===== src/rtl/uart_pkg.sv =====
// Shared UART definitions: parity modes, transmit FSM states and default
// frame geometry used by the transmitter and receiver.
package uart_pkg;

    localparam int unsigned UART_OVERSAMPLE = 16;
    localparam int unsigned UART_DATA_BITS  = 8;

    typedef enum logic [1:0] {
        PAR_NONE = 2'b00,
        PAR_EVEN = 2'b01,
        PAR_ODD  = 2'b10
    } parity_e;

    typedef enum logic [2:0] {
        IDLE,
        FETCH,
        LOAD,
        START,
        DATA,
        PARITY,
        STOP
    } tx_state_e;

    // Mode 2'b11 is reserved and behaves as no parity.
    function automatic parity_e decode_parity(input logic [1:0] mode);
        case (mode)
            2'b01:   return PAR_EVEN;
            2'b10:   return PAR_ODD;
            default: return PAR_NONE;
        endcase
    endfunction

endpackage


===== src/rtl/uart_bit_timer.sv =====
// Bit-period timer: a down-counter reloaded on start, pulsing bit_end once
// every OVERSAMPLE cycles (bit_pre marks the cycle before).
module uart_bit_timer import uart_pkg::*; #(
    parameter int unsigned OVERSAMPLE = UART_OVERSAMPLE
) (
    input  logic uart_clk,
    input  logic rst,
    input  logic start,
    output logic bit_end,
    output logic bit_pre
);

    localparam int unsigned         CNT_W  = $clog2(OVERSAMPLE);
    localparam logic [CNT_W-1:0]    RELOAD = CNT_W'(OVERSAMPLE - 1);

    logic [CNT_W-1:0] cnt;
    logic             running;

    always_ff @(posedge uart_clk or posedge rst) begin
        if (rst) begin
            cnt     <= '0;
            running <= 1'b0;
        end else if (start) begin
            cnt     <= RELOAD;
            running <= 1'b1;
        end else if (running) begin
            cnt <= (cnt == '0) ? RELOAD : cnt - CNT_W'(1);
        end
    end

    assign bit_end = running && (cnt == '0);
    assign bit_pre = running && (cnt == CNT_W'(1));

endmodule


===== src/rtl/uart_tx_frame.sv =====
// UART transmit framer: fetches words from a normal-mode TX FIFO and sends
// start, data (LSB first), optional parity and one or two stop bits.
module uart_tx_frame import uart_pkg::*; #(
    parameter int unsigned DATA_BITS  = UART_DATA_BITS,
    parameter int unsigned OVERSAMPLE = UART_OVERSAMPLE
) (
    input  logic                 uart_clk,
    input  logic                 rst,
    input  logic                 tf_empty,
    input  logic [DATA_BITS-1:0] tf_data,
    output logic                 tf_rdreq,
    input  logic [1:0]           parity_mode,
    input  logic                 stop2,
    output logic                 uart_txd,
    output logic                 busy,
    output logic                 tx_done
);

    localparam int unsigned      IDX_W    = $clog2(DATA_BITS) + 1;
    localparam logic [IDX_W-1:0] LAST_IDX = IDX_W'(DATA_BITS - 1);

    tx_state_e            state;
    parity_e              par_q;
    logic                 stop2_q;
    logic                 stop_more;
    logic                 par_acc;
    logic [DATA_BITS-1:0] shreg;
    logic [IDX_W-1:0]     bit_idx;
    logic                 bit_end;
    logic                 bit_pre;

    uart_bit_timer #(.OVERSAMPLE(OVERSAMPLE)) u_bit_timer (
        .uart_clk (uart_clk),
        .rst      (rst),
        .start    (state == LOAD),
        .bit_end  (bit_end),
        .bit_pre  (bit_pre)
    );

    always_ff @(posedge uart_clk or posedge rst) begin
        if (rst) begin
            state     <= IDLE;
            par_q     <= PAR_NONE;
            stop2_q   <= 1'b0;
            stop_more <= 1'b0;
            par_acc   <= 1'b0;
            shreg     <= '0;
            bit_idx   <= '0;
            tf_rdreq  <= 1'b0;
            uart_txd  <= 1'b1;
            busy      <= 1'b0;
            tx_done   <= 1'b0;
        end else begin
            tf_rdreq <= 1'b0;
            tx_done  <= 1'b0;
            case (state)
                IDLE: begin
                    uart_txd <= 1'b1;
                    if (!tf_empty) begin
                        tf_rdreq <= 1'b1;
                        busy     <= 1'b1;
                        state    <= FETCH;
                    end
                end
                FETCH: state <= LOAD;
                LOAD: begin
                    shreg    <= tf_data;
                    par_q    <= decode_parity(parity_mode);
                    stop2_q  <= stop2;
                    par_acc  <= 1'b0;
                    bit_idx  <= '0;
                    uart_txd <= 1'b0;
                    state    <= START;
                end
                START: if (bit_end) begin
                    uart_txd <= shreg[0];
                    state    <= DATA;
                end
                // shreg[0] is always the bit currently on the line.
                DATA: if (bit_end) begin
                    par_acc <= par_acc ^ shreg[0];
                    if (bit_idx == LAST_IDX) begin
                        if (par_q == PAR_NONE) begin
                            uart_txd  <= 1'b1;
                            stop_more <= stop2_q;
                            state     <= STOP;
                        end else begin
                            uart_txd <= par_acc ^ shreg[0] ^ (par_q == PAR_ODD);
                            state    <= PARITY;
                        end
                    end else begin
                        shreg    <= shreg >> 1;
                        uart_txd <= shreg[1];
                        bit_idx  <= bit_idx + IDX_W'(1);
                    end
                end
                PARITY: if (bit_end) begin
                    uart_txd  <= 1'b1;
                    stop_more <= stop2_q;
                    state     <= STOP;
                end
                STOP: begin
                    if (bit_pre && !stop_more) tx_done <= 1'b1;
                    if (bit_end) begin
                        if (stop_more) begin
                            stop_more <= 1'b0;
                        end else begin
                            busy  <= 1'b0;
                            state <= IDLE;
                        end
                    end
                end
                default: state <= IDLE;
            endcase
        end
    end

endmodule


===== config.mk =====
export PLATFORM = asap7
export DESIGN_NAME = uart_tx_frame
export DESIGN_NICKNAME = d
export VERILOG_FILES = /design/src/rtl/uart_pkg.sv /design/src/rtl/uart_bit_timer.sv /design/src/rtl/uart_tx_frame.sv
export SDC_FILE = /design/constraint.sdc
export NUM_CORES = 1
export LEC_CHECK = 0
export ABC_AREA = 1
export BUFFER_PORTS_ARGS = -buffer_cell BUFx4_ASAP7_75t_R
export CAP_MARGIN = 5
export CORE_ASPECT_RATIO = 0.8
export CORE_MARGIN = 2
export CORE_UTILIZATION = 61
export CORNER = BC
export CTS_CLUSTER_DIAMETER = 20
export DETAILED_ROUTE_END_ITERATION = 12
export PLACE_DENSITY = 0.82
export SYNTH_ARGS = -nofsm -noshare
export SYNTH_HDL_FRONTEND = slang
export SYNTH_SLANG_ARGS = --single-unit

===== constraint.sdc =====
# times in ps, capacitances in fF
create_clock -name uart_clk -period 230 [get_ports uart_clk]
set_input_delay 34.5 -clock uart_clk [delete_from_list [all_inputs] [get_ports uart_clk]]
set_output_delay 34.5 -clock uart_clk [all_outputs]
set_load 0.5 [all_outputs]

-- Word-level counts from Yosys, hierarchy flattened
Cells that the tools add are included.
- output and inout bits: 4
- bits in registers: 29
- logic and storage cells: 96
- $add $sub $neg: 2
- equal/unequal tests: 20
- muxes and demuxes: 41
- bitwise logic cells: 2
- reductions and logical operators: 18
- operator list (cell ; number):
    2-to-1 mux 3 bit ; 7
    case mux 3 bit (7 select lines) ; 1
    2-to-1 mux 4 bit ; 5
    2-to-1 mux 1 bit ; 18
    inequality test 2 bit, second input constant ; 9
    2-to-1 mux 8 bit ; 2
    case mux 8 bit (2 select lines) ; 1
    == test 3 bit, second input constant ; 3
    case mux 4 bit (2 select lines) ; 1
    AND reduction 4 bit ; 2
    AND reduction 7 bit ; 1
    == test 3 x 2 -> 1 bit, second input constant ; 2
    AND reduction 6 bit ; 1
    nonzero test 2 bit ; 3
    case mux 1 bit (5 select lines) ; 1
    nonzero test 5 bit ; 1
    adder 4 x 1 -> 4 bit, second input constant ; 1
    == test 2 bit, second input constant ; 2
    == test 4 x 1 -> 1 bit, second input constant ; 1
    == test 4 x 3 -> 1 bit, second input constant ; 1
    logical NOT 4 bit ; 1
    case mux 1 bit (2 select lines) ; 2
    case mux 2 bit (2 select lines) ; 1
    subtractor 4 x 1 -> 4 bit, second input constant ; 1
    12 further kinds ; 15

-- Longest topological paths before layout
Gate-level depths: netlist of run 1.
- depth in word-level cells: 6
- mapped depth: 9
- gate-level depth less buffers: 8

-- Modules after synthesis
Synthesis of run 1 repeated with hierarchy kept, for this count alone.
- cell total of the unflattened synthesis: 210
- area total of the unflattened synthesis: 28.300 µm²
- modules (own cells, without submodules) (module ; area each (µm²) ; instances ; seq. area each (µm²) ; cells each):
    uart_tx_frame ; 23.999 ; 1 ; 9.098 ; 180
    uart_bit_timer ; 4.301 ; 1 ; 1.895 ; 30

-- Least setup slack after synthesis of run 1
No wires, ideal clock.
- kind: reg-to-reg
- start: reg state[1]
- end: reg bit_idx[2]
- slack: 43.1 ps
- clock period less this slack: 186.9 ps
- data arrival time: 172.0 ps
- library setup time: 14.9 ps
- required time: 215.1 ps
- buffers on the path: 2
- cell stages (with the launch flop): 10
- cell sequence: DFFASRHQNx1 -> BUFx12f -> INVx11 -> NAND2x2 -> NOR2x2 -> INVx4 -> OA21x2 -> BUFx6f -> OAI21x1 -> NAND2x2
- cells in the longest elaborated chain, start to end: 3
- elaborated cells on any way between the ends: 7
- classes of those cells: 4 x eq/ne; 1 x mux; 2 x reduce/logical
- ends and longest elaborated chain (what ; line ; text):
    start, declared ; uart_tx_frame.sv:22 ; tx_state_e state;
    start signal, assigned ; uart_tx_frame.sv:42 ; state <= IDLE;
    start signal, assigned ; uart_tx_frame.sv:62 ; state <= FETCH;
    start signal, assigned ; uart_tx_frame.sv:65 ; FETCH: state <= LOAD;
    == test 3 bit or == test 3 x 2 -> 1 bit (tied branches) ; uart_tx_frame.sv:56 ; case (state)
    inequality test 2 bit (no source line) or nonzero test 2 bit (tied branches) ; - ;
    AND reduction 3 bit (no source line) ; - ;
    end signal, assigned ; uart_tx_frame.sv:94 ; bit_idx <= bit_idx + IDX_W'(1);
    end, declared ; uart_tx_frame.sv:28 ; logic [IDX_W-1:0] bit_idx;
Several ways; a longest one is shown, not always the timed one.
A chain may end at the register's enable or synchronous reset.

-- Final worst setup path of run 1
- start: reg state[0]
- end: reg shreg[7]
- cells in the longest elaborated chain, start to end: 3
- elaborated cells on any way between the ends: 7
- classes of those cells: 4 x eq/ne; 1 x mux; 2 x reduce/logical
- ends and longest elaborated chain (what ; line ; text):
    == test 3 bit or == test 3 x 2 -> 1 bit (tied branches) ; uart_tx_frame.sv:56 ;
    inequality test 2 bit (no source line) or nonzero test 2 bit (tied branches) ; - ;
    AND reduction 3 bit (no source line) ; - ;
    end signal, assigned ; uart_tx_frame.sv:67 ; shreg <= tf_data;
    end signal, assigned ; uart_tx_frame.sv:92 ; shreg <= shreg >> 1;
    end, declared ; uart_tx_frame.sv:27 ; logic [DATA_BITS-1:0] shreg;
Several ways; a longest one is shown, not always the timed one.

==> impl_metrics.toml, run 1 <==
[floorplan]
dieArea_um2 = 130.4
start_util_pct = 65.62
die_w_um = 12.28
io_pins = 18
num_rows = 23
core_um2 = 50.97
fp.dieH_um = 10.62

[setup_path]
worst-path-max-fanout = 11
reg2reg_from = "state[0]"
critical_path_class = "reg2reg"
start_kind = "flip-flop"
startpoint = "state[0]"
crit_arrival_ps = 243
worstPathRequired_ps = 255
slowest_stage = "DFFASRHQNx1"
critPathMaxStageDelay_ps = 63
ff2ff_setup_slack_ps = 12
critPathCaptureType = "flip-flop"
crit_chain = "INVx1, NOR2x2, INVx4, OA21x2, NOR2x1, OAI21x1"

[final_layout]
antenna_cells = 0
fin_util_pct = 75.69
area_growth_pct = 15.34
final_nets = 302
drive_gt1_share_pct = 26.99

[flow_run]
maxCapViolCount = 0

[drt]
drcViolationCount = 0
via_per_inst = 6.457
drt_iter0_markers = 86
topRoutingLayerUsed = "M5"
dr.pass1.iters = 2
drt_wl_total_um = 536
drtAntennaViolNets = 0
wl_m2_um = 201
m4_length_um = 66
route.m3.wl_um = 253
vias = 2163
post_drt_wl_per_cell_um = 1.600

[timing]
fin_setup_tns_ps = 0
finalMaxSlewViolations = 0
max_freq_ghz = 4.585
max_slew_margin_pct = 81.87
finalCritPeriodShare_pct = 94.82
fin_worst_skew_ps = 3.826
rsz0062_at_grt = "false"
worst_pin_slew_ps = 58.01
finalHoldViolations = 0
period_needed_ps = 218.1
finalSetupViolations = 0

[power_and_ir_drop]
p_int_w = 0.0006525
p_switching_w = 0.0006232
p_seq_share_pct = 26.9
comb_power_share_pct = 60.2
p_leak_nw = 20.85
p_clk_share_pct = 12.9
power_density_mw_per_mm2 = 33070
netSwitchingFraction_pct = 48.85
vdd_drop_max_v = 0.01320

[synthesis]
synth_area_um2 = 33.45
yosys.cell_types.count = 29
synth.area.top_cells = "DFFASRHQNx1 33%, OAI21x1 11%, NAND3x2 9.6%"
synth_top_cell_area_share_pct = 32.87
yosysSeqAreaShare_pct = 32.87
yosysTopAreaCell = "DFFASRHQNx1"
synth_comb_area_leader = "simple AND/OR/NAND/NOR gates"
synthAdderAreaFrac_pct = 0
synthSimpleGateAreaFrac_pct = 38.27
yosys.area_share.xor_xnor_pct = 1.439
synthCells = 231
ys.warnings.count = 1
synth_seq_cells = 29
synth_compound_area_share_pct = 17.79
synth.avg_cell_area_um2 = 0.1448

[place]
hpwl_um = 406.5
port_buffers = 17
globalplace.congestion = 0.5627

[clock_tree]
cts_tree = "done"
clkLatencyLatePin_ps = 39
clockRootBuffer = "BUFx2"
clock-sinks = 29
clk_path_buf_depth = 2
h-tree-depth = 2
cts_buffers = 5
cts_hold_buf = 0
clkTransAtPathRegs_ps = 24

[global_routing]
overflow = 0
grt_pass1_wl_um = 883
grt_pass1_vias = 1911
grt_max_degree = 30
track_usage_pct = 5.200

[hold_path]
min_path_type = "in2reg"
hp-start = "stop2"

[status]
status = "finished, final reports clean"
cells by family after synthesis:
family,Yosys count
AOI/OAI and AO/OA,53
buffers and inverters,41
DFF,29
and+or+nand+nor,104
xor gates and xnor gates,3
other,1
power groups by stage:
stage                     combinational, W  sequential [W]  clock, W
final                             0.000768        0.000344  0.000164
after global routing              0.000799        0.000348  0.000173
after CTS                         0.000736        0.000344  0.000166
after detailed placement          0.000734        0.000350         0
after global placement            0.000731        0.000349         0
after floorplan                   0.000711        0.000341         0
through the flow:
step                hold WS, ps  cells  area, µm²  setup slack [ps]  total power (W)
CTS                       11.19    330      38.02             8.066         0.001247
detailed placement        41.39    322      37.11             11.42         0.001083
floorplan                 36.99    259      34.67             43.09         0.001052
global route              8.614    335      38.58             6.841         0.001320
global placement          41.47    322      37.11             15.27         0.001080
finish                    11.24    335      38.58             11.92         0.001276
what timing repair did:
action / 4_1_cts / 5_1_grt
resized for setup: 0 / 0
endpoints found under the setup margin: 0 / 1
setup buffers: 0 / 5
cells in the final DEF (no fill, tap or decap), types with 3 or more instances in the layout:
| cell type | synthesis | routed |
|---|---|---|
| NAND2x1 | 35 | 35 |
| OAI21x1 | 32 | 32 |
| INVx1 | 30 | 30 |
| DFFASRHQNx1 | 29 | 29 |
| TIEHIx1 | 1 | 29 |
| NOR2x1 | 26 | 26 |
| BUFx4 | 0 | 17 |
| NAND2x2 | 11 | 11 |
| NAND3x2 | 11 | 11 |
| AO21x1 | 9 | 9 |
| NAND3x1 | 7 | 7 |
| BUFx3 | 1 | 7 |
| AOI21x1 | 6 | 6 |
| AND2x2 | 5 | 5 |
| BUFx2 | 0 | 5 |
| BUFx6f | 2 | 5 |
| INVx4 | 2 | 3 |
| OA21x2 | 3 | 3 |
routing by layer:
layer / track usage (%) / vias up
M3: 9.289 / 154
M1: - / 809
M5: 1.527 / 0
M4: 2.109 / 18
M6: 0 / 0
M7: 0 / -
M2: 12.49 / 1182
flip-flops by register name, summed over array words and instances, names as in the netlist:
name                 count
u_bit_timer.cnt          4
tx_done                  1
shreg                    8
tf_rdreq                 1
u_bit_timer.running      1
par_acc                  1
stop2_q                  1
uart_txd                 1
state                    3
bit_idx                  4
busy                     1
stop_more                1
par_q                    2
Yosys cell counts, drive strengths merged:
cell type / instances
OAI21: 32
OA21: 3
AOI211: 1
TIEHI: 1
OR4: 2
NOR3: 2
XOR2: 1
AOI21: 6
NAND2: 46
XNOR2: 2
AND2: 5
AO21: 10
AND4: 1
NOR2: 28
OA22: 1
DFFASRHQN: 29
BUF: 7
NAND3: 18
AND3: 2
INV: 34
worst paths after layout:
kind	cells past startpoint	endpoint
hold reg to reg	1	shreg[7]
setup reg to reg	6	shreg[7]
max in group asynchronous	3	uart_txd
hold / removal	2	stop2_q
setup / recovery	6	shreg[7]
min in group asynchronous	3	u_bit_timer.cnt[3]
layout make-up:
cell class              count  area [µm²]
multi-input cells         160       19.23
fillers                   247       12.39
flip-flops and latches     29       10.99
repair buffers             29       3.076
inverters                  34       1.750
well taps                  46       1.341
tie cells                  29       1.268
clock buffers               7      0.8311
clock inverters             1     0.08748
critical path, delay by kind of cell (launching register included):
| family | cells | cell delay, ps |
|---|---|---|
| buffers and inverters | 2 | 42 |
| and+or+nand+nor | 2 | 50 |
| AOI/OAI and AO/OA | 2 | 45 |
| DFF | 1 | 63 |
Power figures use the tool's default switching activity.
==> run 2: changes to the inputs <==
- RECOVER_POWER: default -> 50
==> run 2 against run 1 <==
  * Critical endpoint unchanged
  * Routed wire length unchanged
  * Clock skew about the same
  * Critical path type unchanged
  * Final cell count did not move
  * Via count is essentially flat
  * Count of clock-buffer cells in the layout unchanged
==> impl_metrics.toml, run 2 (same netlist as run 1, synthesis figures left out) <==
[setup_path]
worstPathRequired_ps = 255
path_delay_family = "flip-flops"
worst-path-max-fanout = 11
worst-path-buf-inv = 2
start_kind = "flip-flop"
critPathMaxStageDelay_ps = 63
crit_arrival_ps = 243
critPathCaptureType = "flip-flop"
slowest_stage = "DFFASRHQNx1"
critical_path_class = "reg2reg"
crit_chain = "INVx1, NOR2x2, INVx4, OA21x2, NOR2x1, OAI21x1"

[final_layout]
final_nets = 302
fill_cells = 250
final_area_um2 = 38.49
largest_reg_flops = 8
antenna_cells = 0
drive_gt1_share_pct = 26.99
layout_common_cells = "35 x NAND2x1, 32 x OAI21x1, 30 x INVx1, 29 x DFFASRHQNx1, 29 x TIEHIx1"
layout_commonest_cell = "NAND2x1"
top_register = "shreg"
area_growth_pct = 15.08
top_regs = "shreg (8), bit_idx (4), u_bit_timer.cnt (4)"

[drt]
post_drt_wl_per_cell_um = 1.600
wl_m2_um = 202
via_per_inst = 6.454
route.m3.wl_um = 252
dr.pass1.iters = 2
m4_length_um = 66
vias = 2162
drt_wl_total_um = 536
drtAntennaViolNets = 0
drcViolationCount = 0
drt_iter0_markers = 86

[place]
dpl_cell_area_um2 = 37.11
hpwl_um = 406.5
port_buffers = 17
globalplace.congestion = 0.5627

[timing]
fin_setup_tns_ps = 0
max_freq_ghz = 4.596
rsz0062_at_grt = "false"
finalHoldViolations = 0
fin_worst_skew_ps = 3.819
period_needed_ps = 217.6
worst_pin_slew_ps = 97.98
max_slew_margin_pct = 69.38
finalSetupViolations = 0
finalCritPeriodShare_pct = 94.59
finalMaxSlewViolations = 0

[global_routing]
grt_pass1_wl_um = 883
gr-max-usage-layer = "M2"
grt_max_degree = 30
track_usage_pct = 5.200
grt_pass1_vias = 1911
overflow = 0
use_m3_pct = 9.289
globalRoutem4Util_pct = 2.109
grt_util_m2_pct = 12.49

[clock_tree]
cts_tree = "done"
clk_path_buf_depth = 2
ctsResizeCount = 0
clock-sinks = 29
clkTransAtPathRegs_ps = 24
cts_buffers = 5
clockRootBuffer = "BUFx2"
h-tree-depth = 2
clkLatencyLatePin_ps = 39

[power_and_ir_drop]
p_switching_w = 0.0006232
p_leak_nw = 20.73
p_int_w = 0.0006508
p_seq_share_pct = 27.0
power_density_mw_per_mm2 = 33100
vdd_drop_max_v = 0.01288
comb_power_share_pct = 60.1
p_clk_share_pct = 12.9
netSwitchingFraction_pct = 48.92

[status]
status = "finished, final reports clean"

[floorplan]
core_um2 = 50.97
dieArea_um2 = 130.4
start_util_pct = 65.62
io_pins = 18
num_rows = 23
die_w_um = 12.28
fp.dieH_um = 10.62

[hold_path]
min_path_type = "in2reg"

[flow_run]
maxCapViolCount = 0
-- run 2: cell types whose count changed in the layout (fill, tap and decap cells not counted) --
cell	previous run	this run
BUFx6f	5	4
BUFx3	7	6
BUFx2	5	7
-- run 2: area by class of cell --
type                       count  area [µm²]  area share, %
multi-input combinational    160       19.23          49.96
sequential                    29       10.99          28.56
timing repair buffer          29       2.989          7.765
inverter                      34       1.750          4.545
tap                           46       1.341          3.485
tie                           29       1.268          3.295
clock buffer                   7      0.8311          2.159
clock inverter                 1     0.08748         0.2273
-- run 2: metal layers --
layer	vias up	share of wire, %
M1	809	-
M2	1178	38
M3	157	47
M4	18	12
M5	0	2.8
M6	0	0
M7	-	0
-- run 2: worst paths after layout --
path	startpoint	to	slack [ps]	cells after the start
min in group asynchronous	rst	u_bit_timer.cnt[3]	28	3
max in group asynchronous	rst	uart_txd	152	3
hold reg to reg	shreg[7]	shreg[7]	42	1
setup / recovery	state[0]	shreg[7]	12	6
setup reg to reg	state[0]	shreg[7]	12	6
hold / removal	stop2	stop2_q	11	2
-- run 2: repair_timing --
item,in CTS,in global routing
hold buffers,0,0
setup buffers,0,5
setup endpoints to repair,0,1
-- run 2: power by group through the flow --
stage | registers (W) | clock network [W] | logic (W)
floorplan | 0.000341 | 0 | 0.000711
detailed placement | 0.000350 | 0 | 0.000734
finish | 0.000344 | 0.000164 | 0.000766
global placement | 0.000349 | 0 | 0.000731
global route | 0.000348 | 0.000173 | 0.000797
CTS | 0.000344 | 0.000166 | 0.000736
-- run 2: through the flow --
step	worst slack [ps]	utilization (%)	total power, W	cells	hold slack [ps]
after global routing	7.367	75.51	0.001318	335	8.614
final	12.44	75.51	0.001274	335	11.24
after detailed placement	11.42	72.80	0.001083	322	41.39
after floorplan	43.09	-	0.001052	259	36.99
after CTS	8.066	74.60	0.001247	330	11.19
after global placement	15.27	72.80	0.001080	322	41.47
